==> src/rtl/operand_stager.sv <==
// operand_stager
//   Operand front-end for an N x N systolic array. X-row and Y-column words
//   arrive LSB-first over SER_W-bit serial lanes and are stored in N banks of
//   DEPTH words per channel. A start request replays the stored words with a
//   diagonal skew: row r lags row 0 by r cycles, each word qualified by its
//   own valid bit. Stored data survives transfers, so replay needs no reload.
//
// Ports
//   clk         in   single clock, rising edge
//   rst         in   synchronous, active-high reset
//   load_en     in   serial data present; held high keeps the block loading
//   ser_x/ser_y in   SER_W-bit serial lanes, LSB-first
//   k_len       in   words per bank, sampled on entry to LOAD (0 or >DEPTH -> DEPTH)
//   start       in   replay request
//   out_x_flat  out  skewed X words, row r at [(r+1)*D_W-1 -: D_W]
//   out_y_flat  out  skewed Y words, same packing
//   out_valid   out  per-row valid
//   load_full   out  all N*k words written for the current load
//   busy        out  high while loading or transferring
//   done        out  one-cycle pulse after the last skewed word
module operand_stager #(
  parameter int D_W   = 8,
  parameter int N     = 4,
  parameter int DEPTH = 8,
  parameter int SER_W = 1
) (
  input  logic                       clk,
  input  logic                       rst,
  input  logic                       load_en,
  input  logic [SER_W-1:0]           ser_x,
  input  logic [SER_W-1:0]           ser_y,
  input  logic [$clog2(DEPTH+1)-1:0] k_len,
  input  logic                       start,
  output logic [N*D_W-1:0]           out_x_flat,
  output logic [N*D_W-1:0]           out_y_flat,
  output logic [N-1:0]               out_valid,
  output logic                       load_full,
  output logic                       busy,
  output logic                       done
);

  localparam int K_W   = $clog2(DEPTH+1);
  localparam int A_W   = (DEPTH > 1) ? $clog2(DEPTH) : 1;
  localparam int R_W   = (N > 1) ? $clog2(N) : 1;
  localparam int BEATS = D_W / SER_W;
  localparam int B_W   = (BEATS > 1) ? $clog2(BEATS) : 1;
  localparam int T_W   = $clog2(N + DEPTH + 1);

  typedef enum logic [1:0] {IDLE, LOAD, XFER} state_e;

  state_e           state_q, state_d;
  logic [K_W-1:0]   k_q;
  logic [R_W-1:0]   row_q;
  logic [A_W-1:0]   addr_q;
  logic [B_W-1:0]   beat_q;
  logic [T_W-1:0]   t_q;
  logic             full_q, loaded_q, done_q;
  logic [D_W-1:0]   sr_x_q, sr_y_q;
  logic [D_W-1:0]   sr_x_d, sr_y_d;
  logic [D_W-1:0]   bank_x [N][DEPTH];
  logic [D_W-1:0]   bank_y [N][DEPTH];

  logic             beat_en, wr_en, last_wr, xfer_end;

  function automatic logic [K_W-1:0] clamp_k(input logic [K_W-1:0] kl);
    if (kl == '0 || int'(kl) > DEPTH) return K_W'(DEPTH);
    return kl;
  endfunction

  // New lane bits enter at the MSB end; after BEATS shifts the first lane
  // sample sits in the LSBs, giving LSB-first assembly.
  function automatic logic [D_W-1:0] shift_in(input logic [D_W-1:0] sr,
                                              input logic [SER_W-1:0] ser);
    logic [SER_W+D_W-1:0] cat;
    cat = {ser, sr};
    return cat[SER_W+D_W-1:SER_W];
  endfunction

  assign beat_en  = (state_q == LOAD) && load_en && !full_q;
  assign wr_en    = beat_en && (beat_q == B_W'(BEATS-1));
  assign last_wr  = (int'(addr_q) == int'(k_q) - 1);
  assign xfer_end = (int'(t_q) == N + int'(k_q));
  assign sr_x_d   = shift_in(sr_x_q, ser_x);
  assign sr_y_d   = shift_in(sr_y_q, ser_y);

  always_comb begin
    state_d = state_q;
    case (state_q)
      IDLE: begin
        if (load_en)                state_d = LOAD;
        else if (start && loaded_q) state_d = XFER;
      end
      LOAD:    if (!load_en) state_d = IDLE;
      XFER:    if (xfer_end) state_d = IDLE;
      default: state_d = IDLE;
    endcase
  end

  always_ff @(posedge clk) begin
    if (rst) begin
      state_q  <= IDLE;
      k_q      <= '0;
      row_q    <= '0;
      addr_q   <= '0;
      beat_q   <= '0;
      t_q      <= '0;
      full_q   <= 1'b0;
      loaded_q <= 1'b0;
      done_q   <= 1'b0;
    end else begin
      state_q <= state_d;
      done_q  <= 1'b0;
      case (state_q)
        IDLE: begin
          if (load_en) begin
            k_q    <= clamp_k(k_len);
            row_q  <= '0;
            addr_q <= '0;
            beat_q <= '0;
            full_q <= 1'b0;
          end else if (start && loaded_q) begin
            t_q <= '0;
          end
        end
        LOAD: begin
          if (beat_en) begin
            beat_q <= (beat_q == B_W'(BEATS-1)) ? '0 : beat_q + B_W'(1);
          end
          if (wr_en) begin
            if (last_wr) begin
              addr_q <= '0;
              if (row_q == R_W'(N-1)) begin
                full_q   <= 1'b1;
                loaded_q <= 1'b1;
              end else begin
                row_q <= row_q + R_W'(1);
              end
            end else begin
              addr_q <= addr_q + A_W'(1);
            end
          end
        end
        XFER: begin
          t_q <= t_q + T_W'(1);
          if (xfer_end) done_q <= 1'b1;
        end
        default: ;
      endcase
    end
  end

  // Serial assembly and bank write; storage is never reset.
  always_ff @(posedge clk) begin
    if (beat_en) begin
      sr_x_q <= sr_x_d;
      sr_y_q <= sr_y_d;
      if (wr_en) begin
        bank_x[row_q][addr_q] <= sr_x_d;
        bank_y[row_q][addr_q] <= sr_y_d;
      end
    end
  end

  // ---- stage p0: skewed bank read, row r reads word t-r ----
  logic [N*D_W-1:0] rd_x_p0, rd_y_p0;
  logic [N-1:0]     vld_p0;

  always_comb begin
    int j;
    j       = 0;
    rd_x_p0 = '0;
    rd_y_p0 = '0;
    vld_p0  = '0;
    if (state_q == XFER) begin
      for (int r = 0; r < N; r++) begin
        j = int'(t_q) - r;
        if (j >= 0 && j < int'(k_q)) begin
          vld_p0[r]              = 1'b1;
          rd_x_p0[r*D_W +: D_W]  = bank_x[r][A_W'(j)];
          rd_y_p0[r*D_W +: D_W]  = bank_y[r][A_W'(j)];
        end
      end
    end
  end

  // ---- stage p1: registered read ----
  logic [N*D_W-1:0] x_p1, y_p1;
  logic [N-1:0]     vld_p1;

  always_ff @(posedge clk) begin
    if (rst) vld_p1 <= '0;
    else     vld_p1 <= vld_p0;
  end

  always_ff @(posedge clk) begin
    x_p1 <= rd_x_p0;
    y_p1 <= rd_y_p0;
  end

  // ---- stage p2: output register, data forced to zero outside its window ----
  logic [N*D_W-1:0] x_p2, y_p2;
  logic [N-1:0]     vld_p2;

  always_ff @(posedge clk) begin
    if (rst) begin
      vld_p2 <= '0;
      x_p2   <= '0;
      y_p2   <= '0;
    end else begin
      vld_p2 <= vld_p1;
      for (int r = 0; r < N; r++) begin
        x_p2[r*D_W +: D_W] <= vld_p1[r] ? x_p1[r*D_W +: D_W] : '0;
        y_p2[r*D_W +: D_W] <= vld_p1[r] ? y_p1[r*D_W +: D_W] : '0;
      end
    end
  end

  assign out_x_flat = x_p2;
  assign out_y_flat = y_p2;
  assign out_valid  = vld_p2;
  assign load_full  = full_q;
  assign busy       = (state_q != IDLE);
  assign done       = done_q;

endmodule

==> config.mk <==
export PLATFORM = asap7
export DESIGN_NAME = operand_stager
export DESIGN_NICKNAME = d
export VERILOG_FILES = /design/src/rtl/operand_stager.sv
export SDC_FILE = /design/constraint.sdc
export NUM_CORES = 1
export LEC_CHECK = 0
export ABC_AREA = 0
export BUFFER_PORTS_ARGS = -buffer_cell BUFx4_ASAP7_75t_R
export CAP_MARGIN = 20
export CORE_MARGIN = 1
export CORE_UTILIZATION = 40
export CORNER = TC
export DETAILED_ROUTE_END_ITERATION = 6
export GPL_TIMING_DRIVEN = 0
export PLACE_DENSITY_LB_ADDON = 0.3
export SYNTH_ARGS = -nofsm -noshare
export SYNTH_HDL_FRONTEND = slang
export SYNTH_SLANG_ARGS = --single-unit
export TNS_END_PERCENT = 20
==> constraint.sdc <==
# times in ps, capacitances in fF
create_clock -name clk -period 490 [get_ports clk]
set_input_delay 147 -clock clk [delete_from_list [all_inputs] [get_ports clk]]
set_output_delay 147 -clock clk [all_outputs]
set_load 0.5 [all_outputs]
==> flow_metrics.tcl, run 1 <==
set metrics [dict create \
    start_util_pct 40.50 \
    insertion_delay_ps 104 \
    post_drt_wl_per_cell_um 3.111 \
    ys_warn_count 1 \
    synth-async-reset-ratio_pct 0 \
    cts_buffers 39 \
    grtUsageTotal_pct 11.07 \
    multi_input_area_um2 204.2 \
    synth_nets 3263 \
    seqPwrFrac_pct 51.6 \
    io_buffers 80 \
    clock_path_buffers 3 \
    crit_type "register to register" \
    powerDensity_nw_per_um2 6857 \
    drc 0 \
    grt_pass1_wl_mm 16.28 \
    outcome "finished clean" \
    synth_area_per_cell_um2 0.1340 \
    htreeDepth 2 \
    ys_ff_latch 683 \
    fp.dieH_um 35.01 \
    synth_top_flop_cell "DFFHQNx1" \
    grt_max_degree 26 \
    core-area_um2 1076 \
    final_nets 3384 \
    p_leak_nw 511.2 \
    synthDistinctLibCells 43 \
    n_antenna_cell 0 \
    ioPinCount 81 \
    arrival_ps 486 \
    dr.pass1.iters 4 \
    start_kind "register" \
    fin_crit_sh_pct 83.21 \
    cts_setup_buffers 0 \
    min_period_ps 407.7 \
    fillers 5257 \
    cp_max_fo 10 \
    area_growth_pct 7.932 \
    post_cts_resized 0 \
    viasPerCell 7.835 \
    drtAntennaViolNets 0 \
    root_buffer "BUFx8" \
    dpl_cell_area_um2 452.8 \
    p_int_w 0.002390 \
    hold_violations 0 \
    critPathRequiredTime_ps 569 \
    syn-cell-area_um2 435.8 \
    hp-class "register to register" \
    rows 121 \
    syn_inst 3253 \
    max-cap-violations 0 \
    switching_share_pct 25.90 \
    design_area_um2 470.4 \
    die_area_um2 1225 \
    skew_ps 11.43 \
    drive_gt1_share_pct 38.72 \
    grt_pass1_vias 25212 \
    maxSlewViolCount 0 \
    ir_drop_mv 3.047 \
    dieWidth_um 35.01 \
    routed_wl_mm 11.53 \
    seqCellArea_um2 199.2 \
    overflow 0 \
    p_sw_w 0.0008353 \
    cts_tree "done" \
    grt_setup_unrepaired "false" \
    pwr-share-clk_pct 40.2 \
    dr_total_vias 29045 \
    max_slew_margin_pct 63.13 \
    gp_congestion 0.6029 \
    end_kind "register" \
    hold_buffers 0 \
    max_freq_ghz 2.453 \
    seq_area_frac_synth_pct 45.70 \
    totalNegativeSetupSlack_ps 0 \
    pwr-share-comb_pct 8.2 \
    tightest_slew_ps 118.0 \
    cts_num_sinks 683 \
    dp_hpwl_mm 8.343 \
    setup_viol 0 \
    cts.clk_slew.worst_paths_ps 20 \
    first_iter_violations 674 \
]
==> metal layers <==
| metal | track usage, % | routed length (um) |
|---|---|---|
| M2 | 26.20 | 4454 |
| M3 | 22.65 | 5581 |
| M4 | 3.252 | 1275 |
| M5 | 1.797 | 216 |
| M6 | 0 | 3 |
| M7 | 0 | 0 |
==> worst paths after layout <==
| path | startpoint | end | slack [ps] | cells past startpoint |
|---|---|---|---|---|
| setup / recovery | t_q[0] | x_p1[15] | 82 | 8 |
| hold / removal | x_p1[29] | out_x_flat[29] | 42 | 1 |
| setup reg to reg | t_q[0] | x_p1[15] | 82 | 8 |
| hold reg to reg | x_p1[29] | out_x_flat[29] | 42 | 1 |
==> power groups by stage <==
stage / Sequential [W] / Combinational, W / Clock [W]
3_3_place_gp: 0.00172 / 0.000262 / 0
6_report: 0.00166 / 0.000265 / 0.00130
4_1_cts: 0.00167 / 0.000263 / 0.00130
3_5_place_dp: 0.00172 / 0.000262 / 0
5_1_grt: 0.00166 / 0.000270 / 0.00135
2_1_floorplan: 0.00172 / 0.000174 / 0
==> metrics by stage <==
stage               instances  power, W  utilization (%)  hold WS (ps)  worst slack [ps]
global placement         3636  0.001985            42.08         49.11             17.56
floorplan                3253  0.001896                -         48.72             84.54
detailed placement       3636  0.001985            42.08         49.11             16.89
global route             3707  0.003282            43.71         44.75             80.13
finish                   3707  0.003225            43.71         42.01             82.27
CTS                      3707  0.003235            43.71         43.64             86.21
==> Yosys cell counts, types with 3 or more instances <==
cell,instances,area (um2)
DFFHQNx1,683,199.2
AND2x2,387,33.85
NAND2x1,355,31.06
AOI21x1,341,39.77
INVx1,253,11.07
BUFx2,241,17.57
OA21x2,219,22.35
OA211x2,194,22.63
NOR2x1,130,11.37
AO21x1,96,8.398
AND3x1,89,7.786
OR3x1,80,6.998
OA22x2,31,4.520
BUFx3,30,2.624
OR4x1,18,1.837
OR2x2,16,1.400
AND2x4,12,1.750
XNOR2x2,11,1.764
AO221x1,8,1.166
AO22x1,7,0.9185
AND4x1,6,0.6124
AOI211x1,6,1.050
NOR3x1,4,0.6415
OR3x2,4,0.4082
AO31x2,3,0.6998
AO32x1,3,0.3499
BUFx4f,3,0.3499
OA31x2,3,0.6561
==> logic make-up after synthesis <==
logic type | after synthesis | share of synthesized area [%]
simple gates | 1108 | 22.64
compound gates | 916 | 23.70
flops | 683 | 45.70
buf+inv | 532 | 7.454
xor+xnor | 13 | 0.4784
fa+ha+maj | 1 | 0.03011
==> flip-flops by register name, summed over array words and instances, names as in the netlist, 7 cells and up <==
signal      count
bank_x        256
bank_y        256
out_x_flat     32
out_y_flat     32
sr_x_q          7
sr_y_q          7
x_p1           32
y_p1           32
==> worst max-delay path: stages (launching register included) <==
cell      delay (ps)
DFFHQNx1          72
INVx1             36
BUFx2             47
AO21x1            30
AO221x1           30
MAJx2             30
NOR2x1            44
BUFx2             52
AND3x1            37
==> final cells by class <==
cell class / instances / area share [%]
Tap cell: 303 / 1.878
Clock inverter: 14 / 0.4246
Sequential cell: 683 / 42.34
Timing Repair Buffer: 80 / 1.736
Clock buffer: 57 / 3.310
Multi-Input combinational cell: 2038 / 43.40
Inverter: 254 / 2.365
Buffer: 278 / 4.541
==> cells in the final DEF, fill, tap and decap left out, types with 4 or more instances in the layout <==
master	count
DFFHQNx1	683
AND2x2	387
NAND2x1	355
AOI21x1	341
INVx1	253
BUFx2	247
OA21x2	219
OA211x2	194
NOR2x1	130
AO21x1	96
AND3x1	89
OR3x1	80
BUFx4	80
BUFx16f	36
OA22x2	31
BUFx3	30
OR4x1	18
OR2x2	16
AND2x4	12
XNOR2x2	11
AO221x1	8
AO22x1	7
BUFx4f	6
AND4x1	6
AOI211x1	6
INVx3	6
BUFx8	5
NOR3x1	4
OR3x2	4
BUFx24	4
Power figures use the tool's default switching activity.
==> run 2, diff against run 1 <==
Settings changed: ABC_AREA 0 to 1.
Clock period 490 ps to 414 ps, I/O delays scaled along.
==> run 2 against run 1 <==
Fmax is 4.3% higher. Hold slack better by 9.7 ps. Synthesized cell count is 4.7% higher. Setup slack worse by 59 ps. Routed wire length is 8.5% lower. Combinational power grew to 2.8 times the previous value. First-iteration DRC count is 10% lower. Sequential cell count stayed put. Cell area is 1.1% lower. Largest power group unchanged. Non-clock buffer count is 45 lower. Largest cell class is now sequential cells. Critical path depth is 1 higher.
==> flow_metrics.tcl, run 2 <==
set metrics [dict create \
    timing.final.ws_setup_ps 22.90 \
    crit_end "bank_x[2][40]" \
    dr_total_vias 28386 \
    seq_area_frac_synth_pct 46.18 \
    holdWs_ps 51.73 \
    synth_top_flop_cell "DFFHQNx1" \
    cp_max_fo 10 \
    start_kind "register" \
    p_leak_nw 466.2 \
    outcome "finished clean" \
    layout_common_cells "DFFHQNx1 (683), NOR2x1 (533), INVx1 (507)" \
    synth_area_per_cell_um2 0.1266 \
    dp_hpwl_mm 7.460 \
    core-area_um2 1071 \
    totalNegativeSetupSlack_ps 0 \
    start_util_pct 40.27 \
    ys_warn_count 1 \
    setup_viol 0 \
    max_slew_margin_pct 61.63 \
    end_kind "register" \
    place_ws_ps -17.97 \
    design_area_um2 465.0 \
    place_inst 3789 \
    crit_type "register to register" \
    dpl_cell_area_um2 448.2 \
    maxSlewViolCount 0 \
    viasPerCell 7.352 \
    post_drt_wl_per_cell_um 2.732 \
    n_antenna_cell 0 \
    drc 0 \
    netlist_top_cells_area "DFFHQNx1 (46%), NOR2x1 (11%), AO21x1 (8.2%)" \
    gp_congestion 0.5874 \
    top_regs "bank_x x256, bank_y x256" \
    hp-class "register to register" \
    first_iter_violations 605 \
    skew_ps 10.87 \
    r2r_start "state_q[1]" \
    synth_nets 3417 \
    drive_gt1_share_pct 23.97 \
    dr.pass1.iters 4 \
    io_buffers 79 \
    final_nets 3537 \
    area_growth_pct 7.830 \
    dieWidth_um 34.84 \
    tightest_slew_ps 122.8 \
    htreeDepth 2 \
    hold_buffers 0 \
    yosysTopAreaCellShare_pct 46.18 \
    overflow 0 \
    insertion_delay_ps 100 \
    syn_inst 3407 \
    cts.clk_slew.worst_paths_ps 17 \
    ys_ff_latch 683 \
    ir_drop_mv 5.523 \
    grt_max_degree 25 \
    critPathRequiredTime_ps 495 \
    grtUsageTotal_pct 10.14 \
    syn-cell-area_um2 431.3 \
    cts_setup_buffers 0 \
    r2r_end "bank_x[2][40]" \
    routed_wl_mm 10.55 \
    cts_buffers 39 \
    final_cells 3861 \
    drtAntennaViolNets 0 \
    worst-r2r-cell-count 9 \
    max_freq_ghz 2.557 \
    powerDensity_nw_per_um2 9111 \
    rows 121 \
    ioPinCount 81 \
    grt_pass1_vias 24017 \
    synthDistinctLibCells 36 \
    root_buffer "BUFx8" \
    hold_violations 0 \
    grt_setup_unrepaired "false" \
    die_area_um2 1213 \
    fillers 5352 \
    grt_pass1_wl_mm 15.03 \
    cts_num_sinks 683 \
    yosysMostFrequentCell "DFFHQNx1" \
    synth-async-reset-ratio_pct 0 \
    cts_tree "done" \
    fp.dieH_um 34.84 \
    min_period_ps 391.1 \
    arrival_ps 472 \
    layout_commonest_cell "DFFHQNx1" \
    yosys.area.top_type "DFFHQNx1" \
    synthTopCellsByCount "DFFHQNx1 (683), NOR2x1 (533), INVx1 (507), AO21x1 (404), NAND2x1 (289)" \
    post_cts_resized 0 \
    max-cap-violations 0 \
    fin_crit_sh_pct 94.47 \
    r2r_setup_slack_ps 23 \
    min_from "x_p1[21]" \
    clock_path_buffers 3 \
    cp-startpoint "state_q[1]" \
]
run 2: changes by cell type after synthesis, sizes merged, moves of 44 or more:
cell	delta
NOR2	+413
AOI21	-315
AO21	+312
INV	+255
AND2	-250
OA211	-178
OR3	-59
AO22	+54
AND3	-47
BUF	-44
run 2: final cells by class:
type | count | area, um2 | area share [%]
clock inverters | 15 | 1.881 | 0.4044
clock buffers | 57 | 14.99 | 3.223
well taps | 303 | 8.835 | 1.900
repair buffers | 79 | 8.063 | 1.734
multi-input cells | 1981 | 190.1 | 40.89
flip-flops and latches | 683 | 199.2 | 42.83
inverters | 509 | 22.34 | 4.803
plain buffers | 234 | 19.64 | 4.223
run 2: worst min-delay path by stage:
stage	endpoint	cells past startpoint	slack (ps)
after detailed placement	loaded_q	1	57
after global placement	loaded_q	1	56
after CTS	state_q[0]	2	48
after floorplan	loaded_q	1	54
after global routing	state_q[0]	2	49
final	out_x_flat[21]	2	52
run 2: power by group:
part | total, W | internal (W) | switching, W
Combinational | 0.000744 | 0.000200 | 0.000544
Clock | 0.00150 | 0.000778 | 0.000720
Sequential | 0.00200 | 0.00199 | 0.00000985
run 2: kinds of logic (layout without fill, tap and decap cells):
group	Yosys count	in the layout	share of synthesized area, %
buffers and inverters	743	894	9.733
DFF	683	683	46.18
and+or+nand+nor	1146	1146	24.33
adders and majority gates	2	2	0.06085
xor gates and xnor gates	5	5	0.1859
AOI/OAI and AO/OA	828	828	19.51
run 2: routing by layer:
| layer | vias to the layer above | track usage (%) | wire length, um |
|---|---|---|---|
| M4 | 142 | 2.295 | 987 |
| M1 | 10913 | - | - |
| M3 | 1479 | 20.26 | 4970 |
| M5 | 2 | 1.145 | 151 |
| M7 | - | 0 | 0 |
| M2 | 15850 | 25.68 | 4438 |
| M6 | 0 | 0 | 2 |
run 2: critical path: stages, from the launching register on:
cell and delay, ps:
DFFHQNx1 76, INVx3 21, NOR2x2 23, AND2x4 33, AND2x4 27, NAND2x2 27
NOR2x2 45, NAND2x2 38, BUFx2 42, OA21x2 29
run 2: stage by stage:
stage / utilization [%] / total power [W]
floorplan: - / 0.002590
global placement: 41.85 / 0.002801
detailed placement: 41.85 / 0.002800
CTS: 43.43 / 0.004242
global route: 43.43 / 0.004316
finish: 43.43 / 0.004237
==> run 3, diff against run 2 <==
Settings changed: PLACE_DENSITY_LB_ADDON 0.3 to not set.
==> run 3 against run 2 <==
Non-clock buffer count is the same. Highest routed layer unchanged. Combinational power grew 0.7%. Critical path type unchanged. Final cell count is essentially flat. Sequential share of layout area grew 0.069 points. Largest power group unchanged. First-iteration DRC count shrank 8.9%. Power shrank 0.21%. Utilization shrank 0.069 points. Via count is essentially flat. Sequential cell count is the same. Clock skew shrank 0.67 ps. Global-route usage grew 0.31 points. Hold slack gained 0.46 ps.
==> flow_metrics.tcl, run 3 (synthesized netlist as in run 2, its figures left out) <==
set metrics [dict create \
    core-area_um2 1071 \
    overflow 0 \
    layout_commonest_cell "DFFHQNx1" \
    crit_type "register to register" \
    hold_violations 0 \
    cpPeakStageDelay_ps 76 \
    design_area_um2 464.3 \
    area_growth_pct 7.657 \
    fin_crit_sh_pct 94.08 \
    cp_max_fo 10 \
    drc 0 \
    cp-startpoint "state_q[1]" \
    m4_length_um 858 \
    start_util_pct 40.27 \
    viasPerCell 7.356 \
    r2r_start "state_q[1]" \
    critPathRequiredTime_ps 494 \
    post_cts_resized 0 \
    path_cells "INVx3, NOR2x2, AND2x4, AND2x4, NAND2x2, NOR2x2, NAND2x2, BUFx2, OA21x2" \
    dp_hpwl_mm 7.671 \
    worst-path-buf-inv 2 \
    dr_total_vias 28378 \
    holdWs_ps 52.19 \
    arrival_ps 469 \
    fp.dieH_um 34.84 \
    post_drt_wl_per_cell_um 2.812 \
    cts_tree "done" \
    whs_path_depth 2 \
    max-cap-violations 0 \
    clock_path_buffers 3 \
    whs_endpoint "out_x_flat[16]" \
    max_slew_margin_pct 59.49 \
    gp_congestion 0.5911 \
    ioPinCount 81 \
    cts.clk_slew.worst_paths_ps 18 \
    crit_slowest_cell "DFFHQNx1" \
    end_kind "register" \
    grt_pass1_wl_mm 15.36 \
    wl_m2_mm 4.715 \
    hp-class "register to register" \
    n_antenna_cell 0 \
    hold_buffers 0 \
    min_from "x_p1[16]" \
    grt_max_degree 24 \
    grt_pass1_vias 23840 \
    root_buffer "BUFx8" \
    start_kind "register" \
    cts_num_sinks 683 \
    cts_setup_buffers 0 \
    dpl_cell_area_um2 448.2 \
    first_iter_violations 551 \
    dieWidth_um 34.84 \
    r2r_setup_slack_ps 25 \
    layout_common_cells "DFFHQNx1 (683), NOR2x1 (533), INVx1 (507)" \
    powerDensity_nw_per_um2 9107 \
    worst-r2r-cell-count 9 \
    m3_length_mm 5.103 \
    max_freq_ghz 2.567 \
    dr.pass1.iters 4 \
    r2r_end "bank_y[2][45]" \
    grtUsageTotal_pct 10.45 \
    outcome "finished clean" \
    rows 121 \
    htreeDepth 2 \
    routed_wl_mm 10.85 \
    io_buffers 79 \
    setup_viol 0 \
    crit_family "simple AND/OR/NAND/NOR gates" \
    top_regs "bank_x x256, bank_y x256" \
    maxSlewViolCount 0 \
    p_leak_nw 465.7 \
    drtAntennaViolNets 0 \
    tightest_slew_ps 129.6 \
    cts_buffers 39 \
    insertion_delay_ps 99 \
    final_nets 3537 \
    drive_gt1_share_pct 23.91 \
    skew_ps 10.20 \
    ir_drop_mv 5.403 \
    die_area_um2 1213 \
    min_period_ps 389.5 \
    grt_setup_unrepaired "false" \
]
==> run 3: changes by cell type in the layout (fill, tap and decap cells not counted) <==
cell          change
BUFx4f            +8
INVx3             -5
INVx5             -3
INVx6             +2
BUFx10            -1
BUFx16f           +1
BUFx2             -1
BUFx24            -1
CKINVDCx11        -1
CKINVDCx5p33      -1
INVx8             -1
==> run 3: report_power, final <==
part | switching, W | total [W] | internal, W
Sequential | 0.00000990 | 0.00200 | 0.00199
Clock | 0.000703 | 0.00148 | 0.000780
Combinational | 0.000549 | 0.000749 | 0.000200
==> run 3: area by class of cell <==
type	count	area, um2
Tap cell	303	8.835
Buffer	234	19.64
Fill cell	5411	606.6
Clock inverter	6	0.5978
Timing Repair Buffer	79	8.063
Multi-Input combinational cell	1981	190.1
Sequential cell	683	199.2
Inverter	509	22.34
Clock buffer	63	15.53
==> run 3: worst max-delay path by stage <==
stage                               end  cells after the start
after detailed placement  bank_x[1][48]                      9
after global placement    bank_x[1][50]                      9
final                     bank_y[2][45]                      9
after global routing      bank_x[2][40]                      9
after CTS                 bank_y[2][46]                      9
after floorplan           bank_x[1][60]                      8
==> run 3: metal layers <==
metal  vias to the layer above  share of wire (%)  track usage (%)
M5                           8                1.5            1.305
M3                        1422                 47            20.70
M1                       10910                  -                -
M6                           0               0.10                0
M7                           -                  0                0
M2                       15895                 43            27.07
M4                         143                7.9            1.807
==> run 3: through the flow <==
step	power (W)	worst slack, ps	utilization, %	std cells	setup TNS, ps
finish	0.004228	24.50	43.36	3858	0
global route	0.004315	12.16	43.36	3858	0
CTS	0.004238	31.06	43.36	3858	0
detailed placement	0.002808	-21.20	41.85	3789	-3057
global placement	0.002809	-19.62	41.85	3789	-2853
floorplan	0.002590	54.02	-	3407	0
==> run 3: tightest hold or removal path, cell delays in order, from the launching register on <==
cell      delay [ps]
DFFHQNx1          48
INVx1              8
AND2x2            19
